$ cat config.mk
export PLATFORM = asap7
export DESIGN_NAME = cpu_run_sequencer
export DESIGN_NICKNAME = d
export VERILOG_FILES = /design/src/rtl/cpu_run_sequencer.sv
export SDC_FILE = /design/constraint.sdc
export NUM_CORES = 1
export LEC_CHECK = 0
export ABC_AREA = 1
export BUFFER_PORTS_ARGS = -buffer_cell BUFx4_ASAP7_75t_R
export CAP_MARGIN = 20
export CORE_MARGIN = 1.5
export CORE_UTILIZATION = 59
export CORNER = TC
export CTS_BUF_LIST = BUFx8_ASAP7_75t_R
export CTS_CLUSTER_SIZE = 16
export DETAILED_ROUTE_END_ITERATION = 8
export PLACE_DENSITY = 0.91
export SKIP_CTS_REPAIR_TIMING = 1
export SLEW_MARGIN = 40
export SYNTH_ARGS = -nofsm -noshare
export SYNTH_HDL_FRONTEND = slang
export SYNTH_SLANG_ARGS = --single-unit
$ cat constraint.sdc
# times in ps, capacitances in fF
create_clock -name clk -period 630 [get_ports clk]
set_clock_uncertainty 20 [all_clocks]
set_input_delay 126 -clock clk [delete_from_list [all_inputs] [get_ports clk]]
set_output_delay 126 -clock clk [all_outputs]
set_load 5 [all_outputs]
$ cat src/rtl/cpu_run_sequencer.sv
// cpu_run_sequencer: loads the 16x4 imem, holds the CPU in reset, then runs it free or single-step.
// Latency: an accepted load beat appears on imem_we/imem_waddr/imem_wdata one cycle later; control pulses act next cycle.
// Backpressure: ld_ready is high only in IDLE; beats offered in any other state are left pending.
//
// Optional feature macro: BREAKPOINT_EN (adds bp_en / bp_addr and a PC breakpoint in RUN).
//
// Ports:
//   clk, reset                   rising-edge clock, asynchronous active-high reset
//   ld_valid/ld_ready/ld_addr/ld_data   program load port (valid/ready, 1 beat/cycle)
//   start, stop, step, abort     single-cycle control pulses
//   imem_we/imem_waddr/imem_wdata      registered instruction-memory write port
//   cpu_rst, cpu_en              CPU reset (registered) and clock enable (combinational)
//   cpu_pc, cpu_halted           CPU status inputs
//   busy, done, timeout          run status (registered)
//   cycle_count                  enabled CPU cycles since the last BOOT, saturating
//   bp_en, bp_addr               breakpoint controls (BREAKPOINT_EN builds only)

module cpu_run_sequencer #(
  parameter int ADDR_W       = 4,
  parameter int DATA_W       = 4,
  parameter int RESET_CYCLES = 2,
  parameter int CNT_W        = 16,
  parameter int MAX_CYCLES   = 0
) (
  input  logic              clk,
  input  logic              reset,
  // program load port
  input  logic              ld_valid,
  output logic              ld_ready,
  input  logic [ADDR_W-1:0] ld_addr,
  input  logic [DATA_W-1:0] ld_data,
  // control pulses
  input  logic              start,
  input  logic              stop,
  input  logic              step,
  input  logic              abort,
`ifdef BREAKPOINT_EN
  input  logic              bp_en,
  input  logic [ADDR_W-1:0] bp_addr,
`endif
  // instruction memory write port
  output logic              imem_we,
  output logic [ADDR_W-1:0] imem_waddr,
  output logic [DATA_W-1:0] imem_wdata,
  // CPU control / status
  output logic              cpu_rst,
  output logic              cpu_en,
  input  logic [ADDR_W-1:0] cpu_pc,
  input  logic              cpu_halted,
  // run status
  output logic              busy,
  output logic              done,
  output logic              timeout,
  output logic [CNT_W-1:0]  cycle_count
);

  typedef enum logic [2:0] {
    S_IDLE  = 3'd0,
    S_BOOT  = 3'd1,
    S_RUN   = 3'd2,
    S_PAUSE = 3'd3,
    S_STEP  = 3'd4,
    S_DONE  = 3'd5
  } state_t;

  // Boot counter only needs to reach RESET_CYCLES-1.
  localparam int BW = (RESET_CYCLES > 1) ? $clog2(RESET_CYCLES) : 1;
  localparam logic [BW-1:0] BOOT_LAST = BW'(RESET_CYCLES - 1);

  // Watchdog compare is done one bit wider than the counter so a limit equal
  // to 2**CNT_W still compares correctly against a saturated count.
  localparam bit               WD_ON  = (MAX_CYCLES != 0);
  localparam logic [CNT_W:0]   WD_LIM = (CNT_W + 1)'(MAX_CYCLES);

  state_t          state;
  state_t          nxt;
  logic [BW-1:0]   boot_cnt;
  logic            ld_fire;
  logic            bp_hit;
  logic            run_en;
  logic            wd_at_max;
  logic            wd_last;
  logic            boot_entry;
  logic [CNT_W:0]  count_ext;

  assign ld_ready = (state == S_IDLE);
  assign ld_fire  = ld_valid && ld_ready;

`ifdef BREAKPOINT_EN
  // Set for the first RUN cycle after a resume so the instruction parked at
  // the breakpoint address executes instead of re-triggering the breakpoint.
  logic resume_skip;

  always_ff @(posedge clk or posedge reset) begin
    if (reset) begin
      resume_skip <= 1'b0;
    end else begin
      resume_skip <= (state == S_PAUSE) && (nxt == S_RUN);
    end
  end

  assign bp_hit = (state == S_RUN) && bp_en && (cpu_pc == bp_addr) && !resume_skip;
`else
  logic unused_pc;
  assign unused_pc = ^cpu_pc;
  assign bp_hit    = 1'b0;
`endif

  assign count_ext = {1'b0, cycle_count};

  // Count already at the limit (possible after single steps): no further
  // enables in RUN, leave for DONE immediately.
  assign wd_at_max = WD_ON && (count_ext >= WD_LIM);

  // RUN enable: a halted CPU, a breakpoint hit or an exhausted watchdog all
  // suppress execution for this cycle.
  assign run_en  = (state == S_RUN) && !cpu_halted && !bp_hit && !wd_at_max;

  // This enable brings the count to the limit, so it is the last one.
  assign wd_last = WD_ON && run_en && ((count_ext + 1'b1) >= WD_LIM);

  // cpu_rst is only low in RUN/PAUSE/STEP/DONE, so cpu_en (RUN/STEP only)
  // can never overlap CPU reset.
  assign cpu_en = run_en || (state == S_STEP);

  assign boot_entry = (nxt == S_BOOT) && (state != S_BOOT);

  // Next-state decode; abort has the highest priority in every state.
  always_comb begin
    nxt = state;
    case (state)
      S_IDLE: begin
        if (abort)      nxt = S_IDLE;
        else if (start) nxt = S_BOOT;
      end
      S_BOOT: begin
        if (abort)                       nxt = S_IDLE;
        else if (boot_cnt == BOOT_LAST)  nxt = S_RUN;
      end
      S_RUN: begin
        if (abort)                      nxt = S_IDLE;
        else if (cpu_halted)            nxt = S_DONE;
        else if (bp_hit)                nxt = S_PAUSE;
        else if (wd_at_max || wd_last)  nxt = S_DONE;
        else if (stop)                  nxt = S_PAUSE;
      end
      S_PAUSE: begin
        if (abort)      nxt = S_IDLE;
        else if (step)  nxt = cpu_halted ? S_DONE : S_STEP;
        else if (start) nxt = S_RUN;
      end
      S_STEP: begin
        if (abort) nxt = S_IDLE;
        else       nxt = S_PAUSE;
      end
      S_DONE: begin
        if (abort)      nxt = S_IDLE;
        else if (start) nxt = S_BOOT;
      end
      default: nxt = S_IDLE;
    endcase
  end

  // State register and registered outputs. Outputs are derived from the
  // next state so they line up with the state they describe.
  always_ff @(posedge clk or posedge reset) begin
    if (reset) begin
      state       <= S_IDLE;
      boot_cnt    <= '0;
      cpu_rst     <= 1'b1;
      imem_we     <= 1'b0;
      imem_waddr  <= '0;
      imem_wdata  <= '0;
      busy        <= 1'b0;
      done        <= 1'b0;
      timeout     <= 1'b0;
      cycle_count <= '0;
    end else begin
      state <= nxt;

      // Load beats are written exactly one cycle after acceptance; the
      // address/data hold their last value when no beat is accepted.
      imem_we <= ld_fire;
      if (ld_fire) begin
        imem_waddr <= ld_addr;
        imem_wdata <= ld_data;
      end

      cpu_rst <= (nxt == S_IDLE) || (nxt == S_BOOT);
      busy    <= (nxt == S_BOOT) || (nxt == S_RUN) || (nxt == S_PAUSE) || (nxt == S_STEP);
      done    <= (nxt == S_DONE);

      // Entering DONE from RUN without a halt can only be the watchdog
      // (halt outranks it, abort goes to IDLE). Held while in DONE.
      if (nxt == S_DONE) begin
        if (state == S_DONE) timeout <= timeout;
        else                 timeout <= (state == S_RUN) && !cpu_halted;
      end else begin
        timeout <= 1'b0;
      end

      if (boot_entry) begin
        boot_cnt    <= '0;
        cycle_count <= '0;
      end else begin
        if (state == S_BOOT) boot_cnt <= boot_cnt + 1'b1;
        if (cpu_en && !(&cycle_count)) cycle_count <= cycle_count + 1'b1;
      end
    end
  end

endmodule

==> results of run 1 <==
-- Yosys cell counts (2+ instances only) --
master and count:
XOR2x2_ASAP7_75t_R 10, OA21x2_ASAP7_75t_R 2, NAND2x1_ASAP7_75t_R 28, NOR2x2_ASAP7_75t_R 4
NAND3x1_ASAP7_75t_R 4, BUFx2_ASAP7_75t_R 4, AOI21x1_ASAP7_75t_R 9, OAI21x1_ASAP7_75t_R 16
INVx3_ASAP7_75t_R 2, NAND2x2_ASAP7_75t_R 3, DFFASRHQNx1_ASAP7_75t_R 32, INVx1_ASAP7_75t_R 40
INVx2_ASAP7_75t_R 3, NAND3x2_ASAP7_75t_R 2, NOR2x1_ASAP7_75t_R 16, AND2x2_ASAP7_75t_R 5
NOR3x1_ASAP7_75t_R 2, AO21x1_ASAP7_75t_R 12, AND3x1_ASAP7_75t_R 14
-- critical path, delay by kind of cell (launching register included) --
family / cells / cell delay (ps)
buffers and inverters: 3 / 94
flip-flops: 1 / 88
AO/OA/AOI/OAI: 1 / 32
AND/OR/NAND/NOR: 1 / 21
-- how the worst max path moves through the flow --
stage	endpoint	slack (ps)	start	cells after the start
5_1_grt	cpu_en	188	state[0]	5
3_5_place_dp	cpu_en	222	cpu_halted	5
3_3_place_gp	cpu_en	226	cpu_halted	5
2_1_floorplan	cpu_en	280	cpu_halted	3
6_report	cpu_en	199	state[0]	5
4_1_cts	cpu_en	200	state[0]	5
-- cells in the final DEF (no fill, tap or decap), drive strengths merged --
cell type | synthesis | routed
BUF | 6 | 51
INV | 45 | 48
DFFASRHQN | 32 | 32
TIEHI | 1 | 32
NAND2 | 31 | 31
NOR2 | 20 | 20
OAI21 | 16 | 16
AND3 | 14 | 14
AO21 | 12 | 12
XOR2 | 10 | 10
AOI21 | 9 | 9
NAND3 | 6 | 6
AND2 | 5 | 5
OA21 | 2 | 2
NOR3 | 2 | 2
OR3 | 1 | 1
AOI22 | 1 | 1
OR4 | 1 | 1
TIELO | 1 | 1
-- metrics by stage --
stage | area, um^2 | setup WS (ps)
floorplan | 30.4 | 280
global placement | 36.0 | 226
detailed placement | 36.0 | 222
CTS | 37.0 | 200
global route | 37.0 | 188
finish | 37.0 | 199
-- cell type report --
type	instances	area (um^2)	area share [%]
multi-input cells	130	14.2	38.3
well taps	50	1.46	3.94
tie cells	33	1.44	3.90
flip-flops and latches	32	12.1	32.8
inverters	45	2.07	5.59
repair buffers	46	4.68	12.6
clock inverters	3	0.175	0.473
clock buffers	5	0.875	2.36
-- sequential cells by signal, indices dropped and copies added (netlist names) --
signal,flops
state,3
cycle_count,16
boot_cnt,1
imem_wdata,4
busy,1
cpu_rst,1
imem_waddr,4
done,1
imem_we,1
-- layer usage --
| layer | share of wire (%) | GRT usage [%] | vias up |
|---|---|---|---|
| M1 | - | - | 778 |
| M2 | 36 | 15.3 | 1059 |
| M3 | 47 | 13.0 | 137 |
| M4 | 12 | 2.76 | 22 |
| M5 | 4.1 | 2.02 | 0 |
| M6 | 0 | 0 | 0 |
| M7 | 0 | 0 | - |
-- cells by family (layout without fill, tap and decap cells) --
logic type	after synthesis	in the layout	share of synthesized area [%]
flip-flops	32	32	41.8
AND/OR/NAND/NOR	80	80	28.5
XOR/XNOR	10	10	5.53
other	2	33	0.302
buffers and inverters	51	99	8.95
AO/OA/AOI/OAI	40	40	14.9
-- power by group --
part | internal, mW | total, mW | leakage, nW | switching, mW
combinational | 0.0500 | 0.134 | 22.7 | 0.0835
sequential | 0.0657 | 0.0757 | 4.94 | 0.00998
clock | 0.0282 | 0.0494 | 1.35 | 0.0212
total | 0.144 | 0.259 | 29.0 | 0.115
==> results.yml, run 1 <==
synth:
  post_synth_main_area_contributors: "DFFASRHQNx1_ASAP7_75t_R (42%), NAND2x1_ASAP7_75t_R (8.4%), OAI21x1_ASAP7_75t_R (6.4%)"
  synth_seq_cells: 32
  yosysTopAreaCellShare_pct: 41.8
  ys.flop_type: "DFFASRHQNx1_ASAP7_75t_R"
  register_area_share_after_synthesis_pct: 41.8
  post-synth-top-area-cell: "DFFASRHQNx1_ASAP7_75t_R"
  yosys_warnings: 1
  async_reset_ff_share_pct: 100
  synth_cells: 215
  syn_area_um2: 29.0
  post_synth_num_cell_types: 26
  synth_area_per_cell_um2: 0.135
sta:
  rsz0062_at_grt: "false"
  max-slew-margin-rel_pct: 51.5
  tightest_slew_ps: 155
  timing.final.crit_share_pct: 68.4
  period_minus_slack_ps: 431
  fin_worst_hold_slack_ps: 42.6
  totalNegativeSetupSlack_ps: 0
  timing_max_transition_violations_final: 0
  max_freq_ghz: 2.32
  finalSetupViolCount: 0
  hold_viol_final: 0
worst_setup_path:
  crit-reg2reg-launch: "cycle_count[1]"
  critPathRequiredTime_ps: 484
  critPathKind: "reg2out"
  critical_path.max_stage_delay_ps: 88
  crit_path_cell_trace: "INVx3, NOR2x2, AOI21x1, INVx1, BUFx4"
  r2r_slack_ps: 240
  worst_r2r_endpoint: "cycle_count[0]"
  cell_with_the_largest_stage_delay_on_the_worst_path: "DFFASRHQNx1_ASAP7_75t_R"
  cp-end-kind: "output pin"
  launching_element_type_of_the_critical_path: "register"
  arrival_ps: 285
  worst-path-max-fanout: 6
  reg2reg_depth: 8
run_status:
  run_status: "completed"
floorplan:
  core.rowCount: 25
  floorplan.initialDensity_pct: 61.7
  io_pins: 51
  chipWidth_um: 10.0
  floorplan.core_area_um2: 47.0
  fp.dieH_um: 10.0
  design.die.area_um2: 100
routing:
  wl_m3_um: 242
  firstDrtPassIters: 2
  routed-wl-m4_um: 63
  drcViolationCount: 0
  routedLengthm2_um: 183
  drt-initial-drc-count: 44
  dr_total_vias: 1996
  route.final.wire_length_um: 511
  antenna_left: 0
  dr_vias_cell: 5.80
  routedWlPerCell_um: 1.49
power_and_ir_drop:
  max-vdd-ir-drop_mv: 1.73
  power_leakage_nw: 29.0
  pwr_density_cell_nw_per_um2: 6990
  p_total_uw: 259
global_route:
  grt_use_total_pct: 6.79
  grt_pass1_wl_um: 874
  grt_pass1_vias: 1896
  globalRoute.totalOverflow: 0
  grt_max_degree: 25
layout:
  num_antenna_cells: 0
  fraction_of_layout_instances_using_a_drive_strength_above_1_pct: 28.6
  layoutNonFillerInstCount: 344
  nets: 313
  layout.core_utilization_pct: 78.7
  area_growth_pct: 27.7
  nFillCells: 228
worst_hold_path:
  holdPathEnd: "cycle_count[14]"
  hold_class: "reg2reg"
  worst_hold_path.num_cells: 1
  timing.hold.worst.start: "cycle_count[14]"
clocking:
  h-tree-depth: 2
  cts.root.buffer_cell: "BUFx8_ASAP7_75t_R"
  cts_tree: "done"
  reg_clk_slew_reported_paths_ps: 14
  numClockSinks: 32
  max-clock-path-buffers: 2
  cts_inserted_buffers: 5
  clock_insertion_delay_at_the_later_pin_of_the_skew_report_ps: 47
flow_run:
  max_cap_violations: 0
placement:
  place_congestion: 0.522
  port_buffers: 45
  dpl_hpwl_um: 414
  cell_count_after_placement: 336
Power figures use the tool's default switching activity.
==> inputs of run 2 (changes only) <==
CORE_UTILIZATION = 51   (was 59)
PLACE_DENSITY = 0.84   (was 0.91)
clock period = 370 ps   (was 630 ps; I/O delays follow)
==> results.yml, run 2 (synthesis gave the netlist of run 1 again) <==
global_route:
  grt_pass1_vias: 1868
  grt_pass1_wl_um: 854
  globalRoute.totalOverflow: 0
  grt_max_degree: 20
  grt_use_total_pct: 5.83
worst_setup_path:
  critPathKind: "reg2out"
  worst-path-max-fanout: 4
  cell_with_the_largest_stage_delay_on_the_worst_path: "DFFASRHQNx1_ASAP7_75t_R"
  r2r_slack_ps: 16
  crit_path_cell_trace: "INVx3, NAND2x1, NOR2x2, AOI21x1, INVx2, BUFx4"
  worst_r2r_endpoint: "cycle_count[3]"
  cp-end-kind: "output pin"
  crit-reg2reg-launch: "state[1]"
  critPathRequiredTime_ps: 276
  reg2reg_depth: 10
  launching_element_type_of_the_critical_path: "register"
  critical_path.max_stage_delay_ps: 73
  arrival_ps: 262
power_and_ir_drop:
  power.share.sequential_pct: 27.4
  p_int_uw: 257
  power_dissipated_by_switching_net_loads_uw: 202
  power_leakage_nw: 30.8
  p_total_uw: 459
  comb_power_share_pct: 53.4
  clockPowerShare_pct: 19.3
  pwr_density_cell_nw_per_um2: 12100
  max-vdd-ir-drop_mv: 3.33
  switching_part_of_the_total_power_pct: 44.0
layout:
  area_growth_pct: 31.2
  top_register: "cycle_count"
  fraction_of_layout_instances_using_a_drive_strength_above_1_pct: 31.4
  layout.core_utilization_pct: 69.5
  layout_common_cells: "BUFx4_ASAP7_75t_R (45), INVx1_ASAP7_75t_R (39), DFFASRHQNx1_ASAP7_75t_R (32), TIEHIx1_ASAP7_75t_R (32), NAND2x1_ASAP7_75t_R (28)"
  layoutNonFillerInstCount: 357
  layout.cells.most_common: "BUFx4_ASAP7_75t_R"
  postLayoutCellArea_um2: 38.0
  area.sequential_um2: 12.1
  max_reg_flops: 16
  multi_input_combinational_cell_area_um2: 14.2
  nFillCells: 271
  nets: 322
  biggestRegsByFlops: "cycle_count: 16 flops, imem_waddr: 4 flops, imem_wdata: 4 flops"
  num_antenna_cells: 0
sta:
  tightest_slew_ps: 116
  timing.final.crit_share_pct: 96.1
  max_freq_ghz: 2.81
  fin_worst_hold_slack_ps: 39.3
  rsz0062_at_grt: "false"
  period_minus_slack_ps: 356
  finalSetupViolCount: 0
  max-slew-margin-rel_pct: 63.7
  timing_max_transition_violations_final: 0
  hold_viol_final: 0
routing:
  dr_vias_cell: 5.56
  route.final.wire_length_um: 510
  firstDrtPassIters: 3
  dr_total_vias: 1985
  antenna_left: 0
  drcViolationCount: 0
  drt-initial-drc-count: 50
  routedWlPerCell_um: 1.43
clocking:
  cts_inserted_buffers: 5
  clock_insertion_delay_at_the_later_pin_of_the_skew_report_ps: 47
  reg_clk_slew_reported_paths_ps: 15
  cts.root.buffer_cell: "BUFx8_ASAP7_75t_R"
  numClockSinks: 32
  max-clock-path-buffers: 2
  cts_tree: "done"
  h-tree-depth: 2
placement:
  port_buffers: 45
  place_congestion: 0.534
  post_dp_cell_area_um2: 36.5
  dpl_hpwl_um: 411
  cell_count_after_placement: 344
worst_hold_path:
  hold_class: "in2async"
floorplan:
  design.die.area_um2: 111
  floorplan.core_area_um2: 54.7
  io_pins: 51
  core.rowCount: 27
  chipWidth_um: 10.5
  floorplan.initialDensity_pct: 53.0
  fp.dieH_um: 10.5
run_status:
  run_status: "completed"
flow_run:
  max_cap_violations: 0
## run 2: changes by cell type in the layout (fill, tap and decap cells not counted), sizes merged
cell	delta
BUF	+9
## run 2: final cells by class
type                            instances  area share [%]
Multi-Input combinational cell        130            37.3
Tie cell                               33            3.79
Tap cell                               54            4.14
Timing Repair Buffer                   55            14.5
Inverter                               45            5.48
Sequential cell                        32            31.9
Clock buffer                            5            2.30
Clock inverter                          3           0.575
## run 2: per-stage QoR
stage               worst slack (ps)  TNS, ps
floorplan                       26.5        0
global placement                26.1        0
detailed placement              22.6        0
CTS                            -6.84    -6.84
global route                    2.78        0
finish                          14.5        0
## run 2: how the worst max path moves through the flow
stage,from,endpoint,depth (start not counted)
floorplan,cycle_count[4],cycle_count[9],9
global placement,cycle_count[0],cycle_count[0],9
detailed placement,cycle_count[3],cycle_count[0],9
CTS,state[0],cpu_en,5
global route,state[1],cycle_count[3],10
finish,state[1],cpu_en,6
## run 2: critical path, delay by kind of cell (launching register included)
kind	cells	cell delay (ps)
flops	1	73
buf+inv	3	71
simple gates	2	41
compound gates	1	27
## run 2: power by group through the flow
stage / Combinational (mW) / Clock, mW / Sequential (mW)
finish: 0.245 / 0.0883 / 0.126
CTS: 0.237 / 0.0890 / 0.127
detailed placement: 0.237 / 0 / 0.129
global route: 0.256 / 0.0919 / 0.127
floorplan: 0.179 / 0 / 0.129
global placement: 0.234 / 0 / 0.129
## run 2: layer usage
metal	part of all wire, %	GRT usage [%]	wire, um
M2	38	12.9	196
M3	48	11.3	247
M4	9.4	2.36	48
M5	3.5	1.91	18
M6	0	0	0
M7	0	0	0
==> inputs of run 3 (changes only) <==
CELL_PAD_IN_SITES_DETAIL_PLACEMENT = 1   (was unset)
CELL_PAD_IN_SITES_GLOBAL_PLACEMENT = 2   (was unset)
CORE_UTILIZATION = 33   (was 51)
==> results.yml, run 3 (synthesis gave the netlist of run 1 again) <==
run_status:
  run_status: "completed"
power_and_ir_drop:
  pwr_density_cell_nw_per_um2: 12200
  max-vdd-ir-drop_mv: 3.91
  p_total_uw: 473
  power_leakage_nw: 31.1
layout:
  nets: 323
  area_growth_pct: 33.3
  layout.core_utilization_pct: 45.1
  num_antenna_cells: 0
  biggestRegsByFlops: "cycle_count: 16 flops, imem_waddr: 4 flops, imem_wdata: 4 flops"
  layout_common_cells: "BUFx4_ASAP7_75t_R (45), INVx1_ASAP7_75t_R (40), DFFASRHQNx1_ASAP7_75t_R (32), TIEHIx1_ASAP7_75t_R (32), NAND2x1_ASAP7_75t_R (28)"
  layout.cells.most_common: "BUFx4_ASAP7_75t_R"
  max_reg_flops: 16
  fraction_of_layout_instances_using_a_drive_strength_above_1_pct: 31.3
  top_register: "cycle_count"
sta:
  timing.final.crit_share_pct: 94.3
  rsz0062_at_grt: "false"
  hold_viol_final: 0
  timing_max_transition_violations_final: 0
  fin_worst_hold_slack_ps: 42.2
  finalSetupViolCount: 0
  max-slew-margin-rel_pct: 49.4
  period_minus_slack_ps: 349
  tightest_slew_ps: 162
  max_freq_ghz: 2.86
routing:
  routedWlPerCell_um: 1.56
  drt-initial-drc-count: 8
  firstDrtPassIters: 3
  dr_total_vias: 1987
  antenna_left: 0
  drcViolationCount: 0
  dr_vias_cell: 5.34
  route.final.wire_length_um: 579
worst_setup_path:
  r2r_slack_ps: 28
  cp-end-kind: "output pin"
  reg2reg_depth: 9
  worst_r2r_endpoint: "cycle_count[0]"
  launching_element_type_of_the_critical_path: "register"
  worst-path-max-fanout: 5
  arrival_ps: 255
  critPathKind: "reg2out"
  crit-reg2reg-launch: "cycle_count[3]"
  critPathRequiredTime_ps: 276
floorplan:
  core.rowCount: 34
  chipWidth_um: 12.4
  floorplan.core_area_um2: 85.8
  floorplan.initialDensity_pct: 33.8
  io_pins: 51
  design.die.area_um2: 153
  fp.dieH_um: 12.4
worst_hold_path:
  timing.hold.worst.start: "cycle_count[2]"
  hold_class: "reg2reg"
  holdPathEnd: "cycle_count[2]"
  worst_hold_path.num_cells: 1
global_route:
  globalRoute.totalOverflow: 0
  grt_pass1_vias: 1974
  grt_max_degree: 19
  grt_use_total_pct: 4.87
  grt_pass1_wl_um: 949
clocking:
  cts_tree: "done"
  max-clock-path-buffers: 2
  reg_clk_slew_reported_paths_ps: 14
  numClockSinks: 32
  cts_inserted_buffers: 5
  cts.root.buffer_cell: "BUFx8_ASAP7_75t_R"
  h-tree-depth: 2
  clock_insertion_delay_at_the_later_pin_of_the_skew_report_ps: 47
flow_run:
  max_cap_violations: 0
placement:
  place_congestion: 0.501
  dpl_hpwl_um: 469
  port_buffers: 45
[run 3: changes by cell type in the layout (fill, tap and decap cells not counted)]
cell                before  now
INVx1_ASAP7_75t_R       39   40
BUFx3_ASAP7_75t_R        9   11
BUFx6f_ASAP7_75t_R       1    0
BUFx8_ASAP7_75t_R        5    7
INVx4_ASAP7_75t_R        1    0
INVx2_ASAP7_75t_R        5    3
[run 3: area by class of cell]
type / instances / area, um^2
tie: 33 / 1.44
multi-input combinational: 130 / 14.2
tap: 68 / 1.98
inverter: 45 / 2.07
clock inverter: 1 / 0.0729
fill: 601 / 47.1
clock buffer: 7 / 1.22
timing repair buffer: 56 / 5.55
sequential: 32 / 12.1
[run 3: layer usage]
metal	track usage (%)	wire [um]	up-vias
M3	9.36	269	75
M2	11.1	242	1088
M5	1.59	22	0
M6	0	0	0
M1	-	-	798
M4	1.75	44	26
M7	0	0	-
[run 3: worst max-delay path by stage]
stage | slack, ps | endpoint | cells after the start | startpoint
after floorplan | 27 | cycle_count[9] | 9 | cycle_count[4]
after global placement | 23 | cycle_count[0] | 9 | cycle_count[3]
after detailed placement | 22 | cycle_count[0] | 9 | cycle_count[3]
after CTS | -11 | cpu_en | 5 | state[2]
after global routing | 9 | cycle_count[0] | 9 | cycle_count[0]
final | 21 | cpu_en | 5 | state[2]
[run 3: through the flow]
step                      area, um^2  setup slack, ps  setup TNS, ps  cells
after floorplan                 30.4             26.5              0    246
after global placement          36.9             22.9              0    359
after detailed placement        36.9             21.7              0    359
after CTS                       38.2            -10.6          -10.6    367
after global routing            38.7             9.47              0    372
final                           38.7             20.9              0    372
[run 3: critical path, cell delays in order (launching register included)]
cell and delay, ps:
DFFASRHQNx1_ASAP7_75t_R 78, INVx2_ASAP7_75t_R 23, AND3x1_ASAP7_75t_R 34, AOI21x1_ASAP7_75t_R 17, INVx1_ASAP7_75t_R 21, BUFx4_ASAP7_75t_R 35
[run 3: report_power, final]
part	internal [mW]	switching, mW
clock network	0.0649	0.0371
registers	0.112	0.0143
logic	0.0963	0.148
total	0.273	0.200
